<file path="config.mk">
export PLATFORM = ihp-sg13g2
export DESIGN_NAME = mem_port_arbiter
export DESIGN_NICKNAME = d
export VERILOG_FILES = /design/src/rtl/mem_port_arbiter.sv
export SDC_FILE = /design/constraint.sdc
export NUM_CORES = 1
export LEC_CHECK = 0
export BUFFER_PORTS_ARGS = -buffer_cell sg13g2_buf_2
export CAP_MARGIN = 20
export CORE_MARGIN = 20
export CORE_UTILIZATION = 55
export DETAILED_ROUTE_END_ITERATION = 16
export PLACE_DENSITY_LB_ADDON = 0.3
export SYNTH_ARGS = -nofsm -noshare
export SYNTH_HDL_FRONTEND = slang
export SYNTH_SLANG_ARGS = --single-unit
</file>
<file path="constraint.sdc">
create_clock -name clock -period 1.9 [get_ports clock]
set_input_delay 0.095 -clock clock [delete_from_list [all_inputs] [get_ports clock]]
set_output_delay 0.095 -clock clock [all_outputs]
set_load 0.005 [all_outputs]
</file>
<file path="src/rtl/mem_port_arbiter.sv">
// ---------------------------------------------------------------------------
// mem_port_arbiter
//
// Shares the single port of the unified instruction/data memory between the
// instruction-fetch (IF) stage and the data-memory (DM) stage.
//
// Each transaction runs through a fixed-latency IDLE -> ISSUE -> WAIT -> RESP
// sequence. DM wins when both stages request at once. A bounded-starvation
// counter forces an IF grant once DM has won STARVE_LIMIT consecutive
// contested arbitrations.
//
// Parameters
//   LATENCY      : edges from the mem_en edge until mem_rdata is valid (1..15)
//   STARVE_LIMIT : consecutive contested DM grants before IF is forced (1..15)
//
// Ports
//   clock, reset            : rising-edge clock, synchronous active-high reset
//   if_req / if_addr        : IF read request, held until if_ack
//   if_ack / if_rdata       : one-cycle IF acknowledge with registered data
//   dm_req / dm_we          : DM request (dm_we=1 write), held until dm_ack
//   dm_addr / dm_wdata      : DM address and write data
//   dm_ack / dm_rdata       : one-cycle DM acknowledge with registered data
//   mem_en / mem_we         : one-cycle access strobe and write enable
//   mem_addr / mem_wdata    : address and write data latched at grant
//   mem_rdata               : memory read data
//   busy                    : high whenever the sequencer is not idle
// ---------------------------------------------------------------------------
module mem_port_arbiter #(
    parameter int LATENCY      = 1,
    parameter int STARVE_LIMIT = 4
) (
    input  logic        clock,
    input  logic        reset,
    input  logic        if_req,
    input  logic [31:0] if_addr,
    output logic        if_ack,
    output logic [31:0] if_rdata,
    input  logic        dm_req,
    input  logic        dm_we,
    input  logic [31:0] dm_addr,
    input  logic [31:0] dm_wdata,
    output logic        dm_ack,
    output logic [31:0] dm_rdata,
    output logic        mem_en,
    output logic        mem_we,
    output logic [31:0] mem_addr,
    output logic [31:0] mem_wdata,
    input  logic [31:0] mem_rdata,
    output logic        busy
);

    localparam logic [3:0] LAT_C    = 4'(LATENCY);
    localparam logic [3:0] STARVE_C = 4'(STARVE_LIMIT);

    typedef enum logic [1:0] {
        ST_IDLE  = 2'd0,
        ST_ISSUE = 2'd1,
        ST_WAIT  = 2'd2,
        ST_RESP  = 2'd3
    } state_t;

    // Registered state and outputs
    state_t      state_r;
    logic        owner_dm_r;     // 1: current transaction belongs to DM
    logic [3:0]  starve_cnt_r;
    logic [3:0]  wait_cnt_r;
    logic        mem_en_r;
    logic        mem_we_r;
    logic [31:0] mem_addr_r;
    logic [31:0] mem_wdata_r;
    logic        if_ack_r;
    logic        dm_ack_r;
    logic [31:0] if_rdata_r;
    logic [31:0] dm_rdata_r;
    logic        busy_r;

    // Next-state values
    state_t      state_next_s;
    logic        owner_dm_next_s;
    logic [3:0]  starve_next_s;
    logic [3:0]  wait_next_s;
    logic        mem_en_next_s;
    logic        mem_we_next_s;
    logic [31:0] mem_addr_next_s;
    logic [31:0] mem_wdata_next_s;
    logic        if_ack_next_s;
    logic        dm_ack_next_s;
    logic [31:0] if_rdata_next_s;
    logic [31:0] dm_rdata_next_s;
    logic        busy_next_s;

    // Arbitration
    logic        starve_hit_s;
    logic        dm_wins_s;

    // Winner selection: DM has priority unless IF has been starved to the limit.
    always_comb begin
        starve_hit_s = (starve_cnt_r == STARVE_C);
        dm_wins_s    = 1'b0;
        if (dm_req && !(if_req && starve_hit_s)) begin
            dm_wins_s = 1'b1;
        end else begin
            dm_wins_s = 1'b0;
        end
    end

    // Sequencer next-state and next-output logic.
    always_comb begin
        state_next_s     = state_r;
        owner_dm_next_s  = owner_dm_r;
        starve_next_s    = starve_cnt_r;
        wait_next_s      = wait_cnt_r;
        mem_en_next_s    = 1'b0;
        mem_we_next_s    = mem_we_r;
        mem_addr_next_s  = mem_addr_r;
        mem_wdata_next_s = mem_wdata_r;
        if_ack_next_s    = 1'b0;
        dm_ack_next_s    = 1'b0;
        if_rdata_next_s  = if_rdata_r;
        dm_rdata_next_s  = dm_rdata_r;
        busy_next_s      = 1'b0;

        case (state_r)
            ST_IDLE: begin
                if (if_req || dm_req) begin
                    state_next_s    = ST_ISSUE;
                    mem_en_next_s   = 1'b1;
                    owner_dm_next_s = dm_wins_s;
                    if (dm_wins_s) begin
                        mem_addr_next_s  = dm_addr;
                        mem_we_next_s    = dm_we;
                        mem_wdata_next_s = dm_wdata;
                        // Only a contested DM win counts against IF.
                        if (if_req && (starve_cnt_r < STARVE_C)) begin
                            starve_next_s = starve_cnt_r + 4'd1;
                        end else begin
                            starve_next_s = starve_cnt_r;
                        end
                    end else begin
                        mem_addr_next_s  = if_addr;
                        mem_we_next_s    = 1'b0;
                        mem_wdata_next_s = 32'd0;
                        starve_next_s    = 4'd0;
                    end
                end else begin
                    state_next_s = ST_IDLE;
                end
            end

            ST_ISSUE: begin
                wait_next_s  = LAT_C;
                state_next_s = ST_WAIT;
            end

            ST_WAIT: begin
                // A count of 0 cannot occur with a legal LATENCY; treating
                // it as done keeps the counter from wrapping.
                if (wait_cnt_r <= 4'd1) begin
                    wait_next_s  = 4'd0;
                    state_next_s = ST_RESP;
                    if (owner_dm_r) begin
                        dm_ack_next_s = 1'b1;
                        if (!mem_we_r) begin
                            dm_rdata_next_s = mem_rdata;
                        end else begin
                            dm_rdata_next_s = dm_rdata_r;
                        end
                    end else begin
                        if_ack_next_s   = 1'b1;
                        if_rdata_next_s = mem_rdata;
                    end
                end else begin
                    wait_next_s  = wait_cnt_r - 4'd1;
                    state_next_s = ST_WAIT;
                end
            end

            ST_RESP: begin
                state_next_s = ST_IDLE;
            end

            default: begin
                state_next_s = ST_IDLE;
            end
        endcase

        busy_next_s = (state_next_s != ST_IDLE);
    end

    // State and output registers; reset abandons any transaction in flight.
    always_ff @(posedge clock) begin
        if (reset) begin
            state_r      <= ST_IDLE;
            owner_dm_r   <= 1'b0;
            starve_cnt_r <= 4'd0;
            wait_cnt_r   <= 4'd0;
            mem_en_r     <= 1'b0;
            mem_we_r     <= 1'b0;
            mem_addr_r   <= 32'd0;
            mem_wdata_r  <= 32'd0;
            if_ack_r     <= 1'b0;
            dm_ack_r     <= 1'b0;
            if_rdata_r   <= 32'd0;
            dm_rdata_r   <= 32'd0;
            busy_r       <= 1'b0;
        end else begin
            state_r      <= state_next_s;
            owner_dm_r   <= owner_dm_next_s;
            starve_cnt_r <= starve_next_s;
            wait_cnt_r   <= wait_next_s;
            mem_en_r     <= mem_en_next_s;
            mem_we_r     <= mem_we_next_s;
            mem_addr_r   <= mem_addr_next_s;
            mem_wdata_r  <= mem_wdata_next_s;
            if_ack_r     <= if_ack_next_s;
            dm_ack_r     <= dm_ack_next_s;
            if_rdata_r   <= if_rdata_next_s;
            dm_rdata_r   <= dm_rdata_next_s;
            busy_r       <= busy_next_s;
        end
    end

    assign if_ack    = if_ack_r;
    assign if_rdata  = if_rdata_r;
    assign dm_ack    = dm_ack_r;
    assign dm_rdata  = dm_rdata_r;
    assign mem_en    = mem_en_r;
    assign mem_we    = mem_we_r;
    assign mem_addr  = mem_addr_r;
    assign mem_wdata = mem_wdata_r;
    assign busy      = busy_r;

endmodule
</file>
==> metrics.yaml, run 1 <==
status:
  status: "finished, violations left"
  violations: "max-fanout violations"
power_and_ir_drop:
  seq_power_share: 0.496
  power.share.clock: 0.400
  p_sw_frac: 0.186
  p_leak_nw: 383
  peakVddDrop_mv: 21.0
  comb_power_share: 0.104
  power_density_mw_per_mm2: 477
  p_sw_mw: 1.68
  internal-power_mw: 7.37
synth:
  ys.flop_type: "dfrbpq_1"
  avgSynthCellArea_um2: 17.0
  seq_area_frac_synth: 0.568
  synthTopCellsByArea: "dfrbpq_1 57%, nand2_1 8.0%, a21oi_1 5.5%, o21ai_1 5.1%, a221oi_1 4.0%"
  netlist_top_cells_count: "144 x dfrbpq_1, 137 x nand2_1, 75 x a21oi_1, 70 x o21ai_1, 69 x inv_1"
  synth.most_common_cell: "dfrbpq_1"
  yosysWarnings: 1
  yosys_register_bits: 144
  yosysUniqueCellTypes: 28
  synth_area_mm2: 0.0124
  yosysTopAreaCell: "dfrbpq_1"
  synthCells: 731
  netlist.area_leader.share: 0.568
timing:
  fin_crit_ns: 1.55
  relSlewSlack: 0.832
  fin_ws_ns: 0.353
  clock.fmax_mhz: 647
  fin_crit_sh: 0.814
  slew_viol_final: 0
  fanout_violations: 1
  rsz0062_at_grt: "false"
  finalSetupViolCount: 0
  fin_skew_ns: 0.0135
  finalSetupTns_ns: 0
  worstMarginPinSlew_ns: 0.420
  hold_viol_final: 0
placed_design:
  post_dp_cell_area_mm2: 0.0158
  dp_slack_ns: 0.409
  io_buffers: 265
  globalplace.congestion: 0.591
  dpl.hpwl_um: 23400
layout:
  drive_above_1_share: 0.287
  seqCellArea_mm2: 0.00705
  final_cell_area_mm2: 0.0190
  n_antenna_cell: 0
  nFillCells: 678
  multi_input_area_mm2: 0.00434
  synthToLayoutAreaGrowth_pct: 52.7
  fin_nets: 1435
critical_path:
  critPathArrivalTime_ns: 1.78
  r2r_setup_slack_ns: 0.35
  cp_num_buf_inv: 2
  worst_r2r_path_depth: 6
  endpoint_kind: "flop"
  required_ns: 2.13
  worstReg2RegStart: "state_r[1]"
  crit_top_cell: "buf_1"
  critPathMaxFanout: 8
  cp-start-kind: "flop"
  crit_path_top_delay_cell: "nor4_2"
  crit_chain: "buf_1, nand2b_1, nor4_2, buf_1, nand2_2, a21oi_2"
  cp_top_family: "simple AND/OR/NAND/NOR gates"
  slowest_delay_ns: 0.39
  r2r_end: "dm_rdata[27]"
  critical_path_class: "reg -> reg"
route:
  routed_wl_um: 36700
  routedWlPerCell_um: 27.9
  viasPerCell: 5.65
  route.detailed.drc: 0
  metal4_length_um: 2870
  wl_metal2_um: 19900
  antenna_left: 0
  drtIter0Drc: 705
  dr.pass1.iters: 5
  vias: 7434
  metal3_length_um: 13900
worst_hold_path:
  worst_hold_path.endpoint: "starve_cnt_r[0]"
  min_from: "if_req"
  min_path_cells: 4
  hp-class: "in -> reg"
floorplan:
  core-area_mm2: 0.0221
  num_io_pins: 266
  start_util: 0.563
  num_rows: 39
  die_w_um: 190
  nWellTaps: 0
  die_h_um: 190
  die_area_mm2: 0.0362
clock_tree:
  cts_buffers: 49
  root_buffer: "buf_8"
  htreeDepth: 5
  cts_tree: "done"
  ctsLongestPathBuffers: 3
  insertion_delay_ns: 0.38
  clk_pin_slew_worst_paths_ns: 0.03
  clock-sinks: 144
global_routing:
  grt_max_degree: 17
  grt_pass1_vias: 7298
  grt_use_total: 0.134
  gr-total-overflow: 0
  grt_pass1_wl_um: 54600
  antenna_found_initial: 0
run:
  max_cap_viol_count: 0
-- worst max-delay path by stage --
stage	start	endpoint	slack, ns	depth (start not counted)
6_report	state_r[1]	dm_rdata[27]	0.35	6
5_1_grt	state_r[1]	if_rdata[27]	0.22	7
4_1_cts	state_r[1]	dm_rdata[12]	0.39	6
3_5_place_dp	state_r[1]	dm_rdata[15]	0.41	6
3_3_place_gp	state_r[1]	dm_rdata[26]	0.48	6
2_1_floorplan	state_r[0]	dm_rdata[10]	0.80	7
-- stage by stage --
stage | total power, mW | std cells | util | hold WS (ns)
after global placement | 5.25 | 1153 | 0.715 | 0.260
after detailed placement | 5.27 | 1153 | 0.715 | 0.263
final | 9.05 | 1316 | 0.859 | 0.0330
after CTS | 8.99 | 1316 | 0.859 | 0.0146
after floorplan | 4.90 | 874 | - | 0.194
after global routing | 9.32 | 1316 | 0.859 | 0.0185
-- sequential cells by signal, indices dropped and copies added, names as in the netlist, 2 cells and up --
name / cells
wait_cnt_r: 4
mem_wdata: 32
mem_addr: 32
if_rdata: 32
starve_cnt_r: 4
state_r: 2
dm_rdata: 32
-- layout by cell type (no fill, tap or decap), drive strengths merged --
cell type / count
a21o: 3
a21oi: 105
a221oi: 34
a22oi: 1
and2: 34
buf: 391
dfrbpq: 144
dlygate4sd3: 98
inv: 85
nand2: 167
nand2b: 5
nand3: 7
nand3b: 1
nand4: 2
nor2: 4
nor2b: 5
nor3: 8
nor4: 2
o21ai: 70
or2: 2
or3: 2
or4: 2
tiehi: 144
-- cell families (layout without fill, tap and decap cells) --
group,after synthesis,count (layout),synth area share
AND/OR/NAND/NOR,241,241,0.164
AO/OA/AOI/OAI,213,213,0.185
flip-flops,144,144,0.568
buffers and inverters,132,574,0.0825
other,1,144,0.000584
-- routing by layer --
| layer | up-vias | part of all wire | global-route usage |
|---|---|---|---|
| Metal3 | 400 | 0.38 | 0.175 |
| Metal2 | 3468 | 0.54 | 0.372 |
| Metal1 | 3562 | - | - |
| Metal4 | 4 | 0.078 | 0.0136 |
| Metal5 | - | 0.00016 | 0 |
-- area by class of cell --
class                           instances  area share
Sequential cell                       144       0.372
Clock inverter                         16     0.00459
Tie cell                              144      0.0551
Timing Repair Buffer                  440       0.241
Clock buffer                           49      0.0793
Multi-Input combinational cell        454       0.229
Inverter                               69      0.0198
-- power groups by stage --
stage	clock network (mW)	logic, mW	registers, mW
after detailed placement	0	0.757	4.52
after CTS	3.61	0.892	4.49
after global placement	0	0.744	4.51
after global routing	3.79	1.02	4.51
after floorplan	0	0.397	4.50
final	3.62	0.938	4.49
-- worst register-to-register path, delay by kind of cell (launching register included) --
kind                   cells  stage delay (ns)
buffers and inverters      2             0.45
AO/OA/AOI/OAI              1             0.08
flip-flops                 1             0.19
AND/OR/NAND/NOR            3             0.70
-- timing repair --
item | in CTS | in global routing
hold buffers | 98 | 0
setup buffers | 0 | 0
gates resized for setup | 0 | 0
hold endpoints to repair | 131 | 0
setup endpoints to repair | 0 | 0
No activity file was read; power rests on OpenSTA's default activity.
==> run 2, diff against run 1 <==
Settings changed: CORE_UTILIZATION 55 to 51.
Clock period 1.9 ns to 1.5 ns, I/O delays scaled along.
==> run 2 against run 1 <==
Effect of this change: the flow still finishes with violations (max-fanout violations); total power rose by 27%; final area grew 1.1%; count of clock-buffer cells in the layout did not move; global-route usage is 1.5 points lower; via count is 4.5% lower; combinational power up 28%; clock power is 27% higher; clock skew decreased by 0.0071 ns; first-iteration DRC count down 19%; routed wire length fell by 6.1%; critical endpoint is now mem_addr[12].
==> metrics.yaml, run 2 (synthesis gave the netlist of run 1 again) <==
clock_tree:
  clock-sinks: 144
  root_buffer: "buf_8"
  cts_tree: "done"
  htreeDepth: 5
  cts_setup_buffers: 0
  insertion_delay_ns: 0.37
  cts_resized: 0
  clk_pin_slew_worst_paths_ns: 0.03
  ctsLongestPathBuffers: 3
  cts_buffers: 49
  cts_hold_buf: 105
timing:
  hold_ws_ns: 0.0201
  slew_viol_final: 0
  finalSetupViolCount: 0
  fanout_violations: 1
  fin_crit_sh: 0.903
  clock.fmax_mhz: 739
  hold_viol_final: 0
  fin_skew_ns: 0.00641
  rsz0062_at_grt: "false"
  worstMarginPinSlew_ns: 0.410
  finalSetupTns_ns: 0
  relSlewSlack: 0.837
  fin_crit_ns: 1.35
critical_path:
  slowest_delay_ns: 0.24
  critical_path_class: "reg -> reg"
  crit_path_top_delay_cell: "nand2_1"
  critPathArrivalTime_ns: 1.58
  r2r_setup_slack_ns: 0.15
  cp-start-kind: "flop"
  crit_top_cell: "buf_4"
  r2r_end: "mem_addr[12]"
  crit_start: "state_r[0]"
  required_ns: 1.73
  endpoint_kind: "flop"
  worstReg2RegStart: "state_r[0]"
  crit_chain: "nor2_1, nand2_1, buf_4, buf_4, buf_1, a21oi_1, a221oi_1"
  critPathMaxFanout: 8
  worst_r2r_path_depth: 7
route:
  dr.pass1.iters: 5
  drtIter0Drc: 568
  vias: 7096
  route.detailed.drc: 0
  routed_wl_um: 34400
  routedWlPerCell_um: 25.9
  viasPerCell: 5.33
  antenna_left: 0
layout:
  final-instance-count-excl-fill: 1331
  final_cell_area_mm2: 0.0192
  final_cell_mix: "268 x buf_2, 144 x dfrbpq_1, 144 x tiehi"
  drive_above_1_share: 0.289
  synthToLayoutAreaGrowth_pct: 54.5
  n_antenna_cell: 0
  fin_nets: 1450
  final_common_cell: "buf_2"
global_routing:
  antenna_found_initial: 0
  grt_pass1_vias: 7211
  grt_max_degree: 17
  grt_pass1_wl_um: 52400
  gr-total-overflow: 0
  grt_use_total: 0.119
floorplan:
  nWellTaps: 0
  die_h_um: 196
  num_rows: 40
  core-area_mm2: 0.0235
  start_util: 0.528
  num_io_pins: 266
  die_area_mm2: 0.0384
  die_w_um: 196
worst_hold_path:
  min_from: "dm_addr[6]"
  hp-class: "in -> reg"
  worst_hold_path.endpoint: "mem_addr[6]"
  min_path_cells: 4
power_and_ir_drop:
  power_density_mw_per_mm2: 598
  p_leak_nw: 444
  peakVddDrop_mv: 15.4
  finalPower_mw: 11.5
status:
  status: "finished, violations left"
  violations: "max-fanout violations"
run:
  max_cap_viol_count: 0
placed_design:
  placed_cells: 1161
  globalplace.congestion: 0.583
  post_dp_cell_area_mm2: 0.0159
  dpl.hpwl_um: 23800
  io_buffers: 265
[run 2: changes by cell type in the layout (fill, tap and decap cells not counted)]
cell,delta
buf_2,+3
buf_4,+1
buf_1,+2
dlygate4sd3_1,+7
buf_8,+2
[run 2: how the worst max path moves through the flow]
stage              endpoint  depth (start not counted)
2_1_floorplan  dm_rdata[10]                          7
3_3_place_gp    mem_addr[2]                          5
3_5_place_dp   mem_addr[11]                          7
4_1_cts        mem_addr[11]                          7
5_1_grt        mem_addr[11]                          7
6_report       mem_addr[12]                          7
[run 2: layout make-up]
type	instances	area, um^2
inverter	69	376
fill	872	4320
tie	144	1050
timing repair buffer	455	4790
multi-input combinational	454	4340
clock buffer	49	1500
sequential	144	7050
clock inverter	16	87.1
[run 2: metal layers]
metal   up-vias  wire, um  track usage
Metal2     3252     18800        0.321
Metal4        4      1570      0.00161
Metal3      252     14000        0.170
Metal1     3588         -            -
Metal5        -        13            0
[run 2: critical path, delay by kind of cell (launching register included)]
family                 cells  cell delay (ns)
and+or+nand+nor            2             0.42
DFF                        1             0.20
buffers and inverters      3             0.38
AOI/OAI and AO/OA          2             0.21
[run 2: metrics by stage]
step	worst slack, ns	util
after global placement	0.249	0.675
after detailed placement	0.188	0.676
after CTS	0.174	0.816
after global routing	0.0243	0.816
after floorplan	0.399	-
final	0.146	0.816
[run 2: power breakdown]
group | total (mW) | switching [mW] | internal [mW]
Clock | 4.59 | 1.40 | 3.19
Sequential | 5.69 | 0.105 | 5.58
Combinational | 1.20 | 0.611 | 0.588
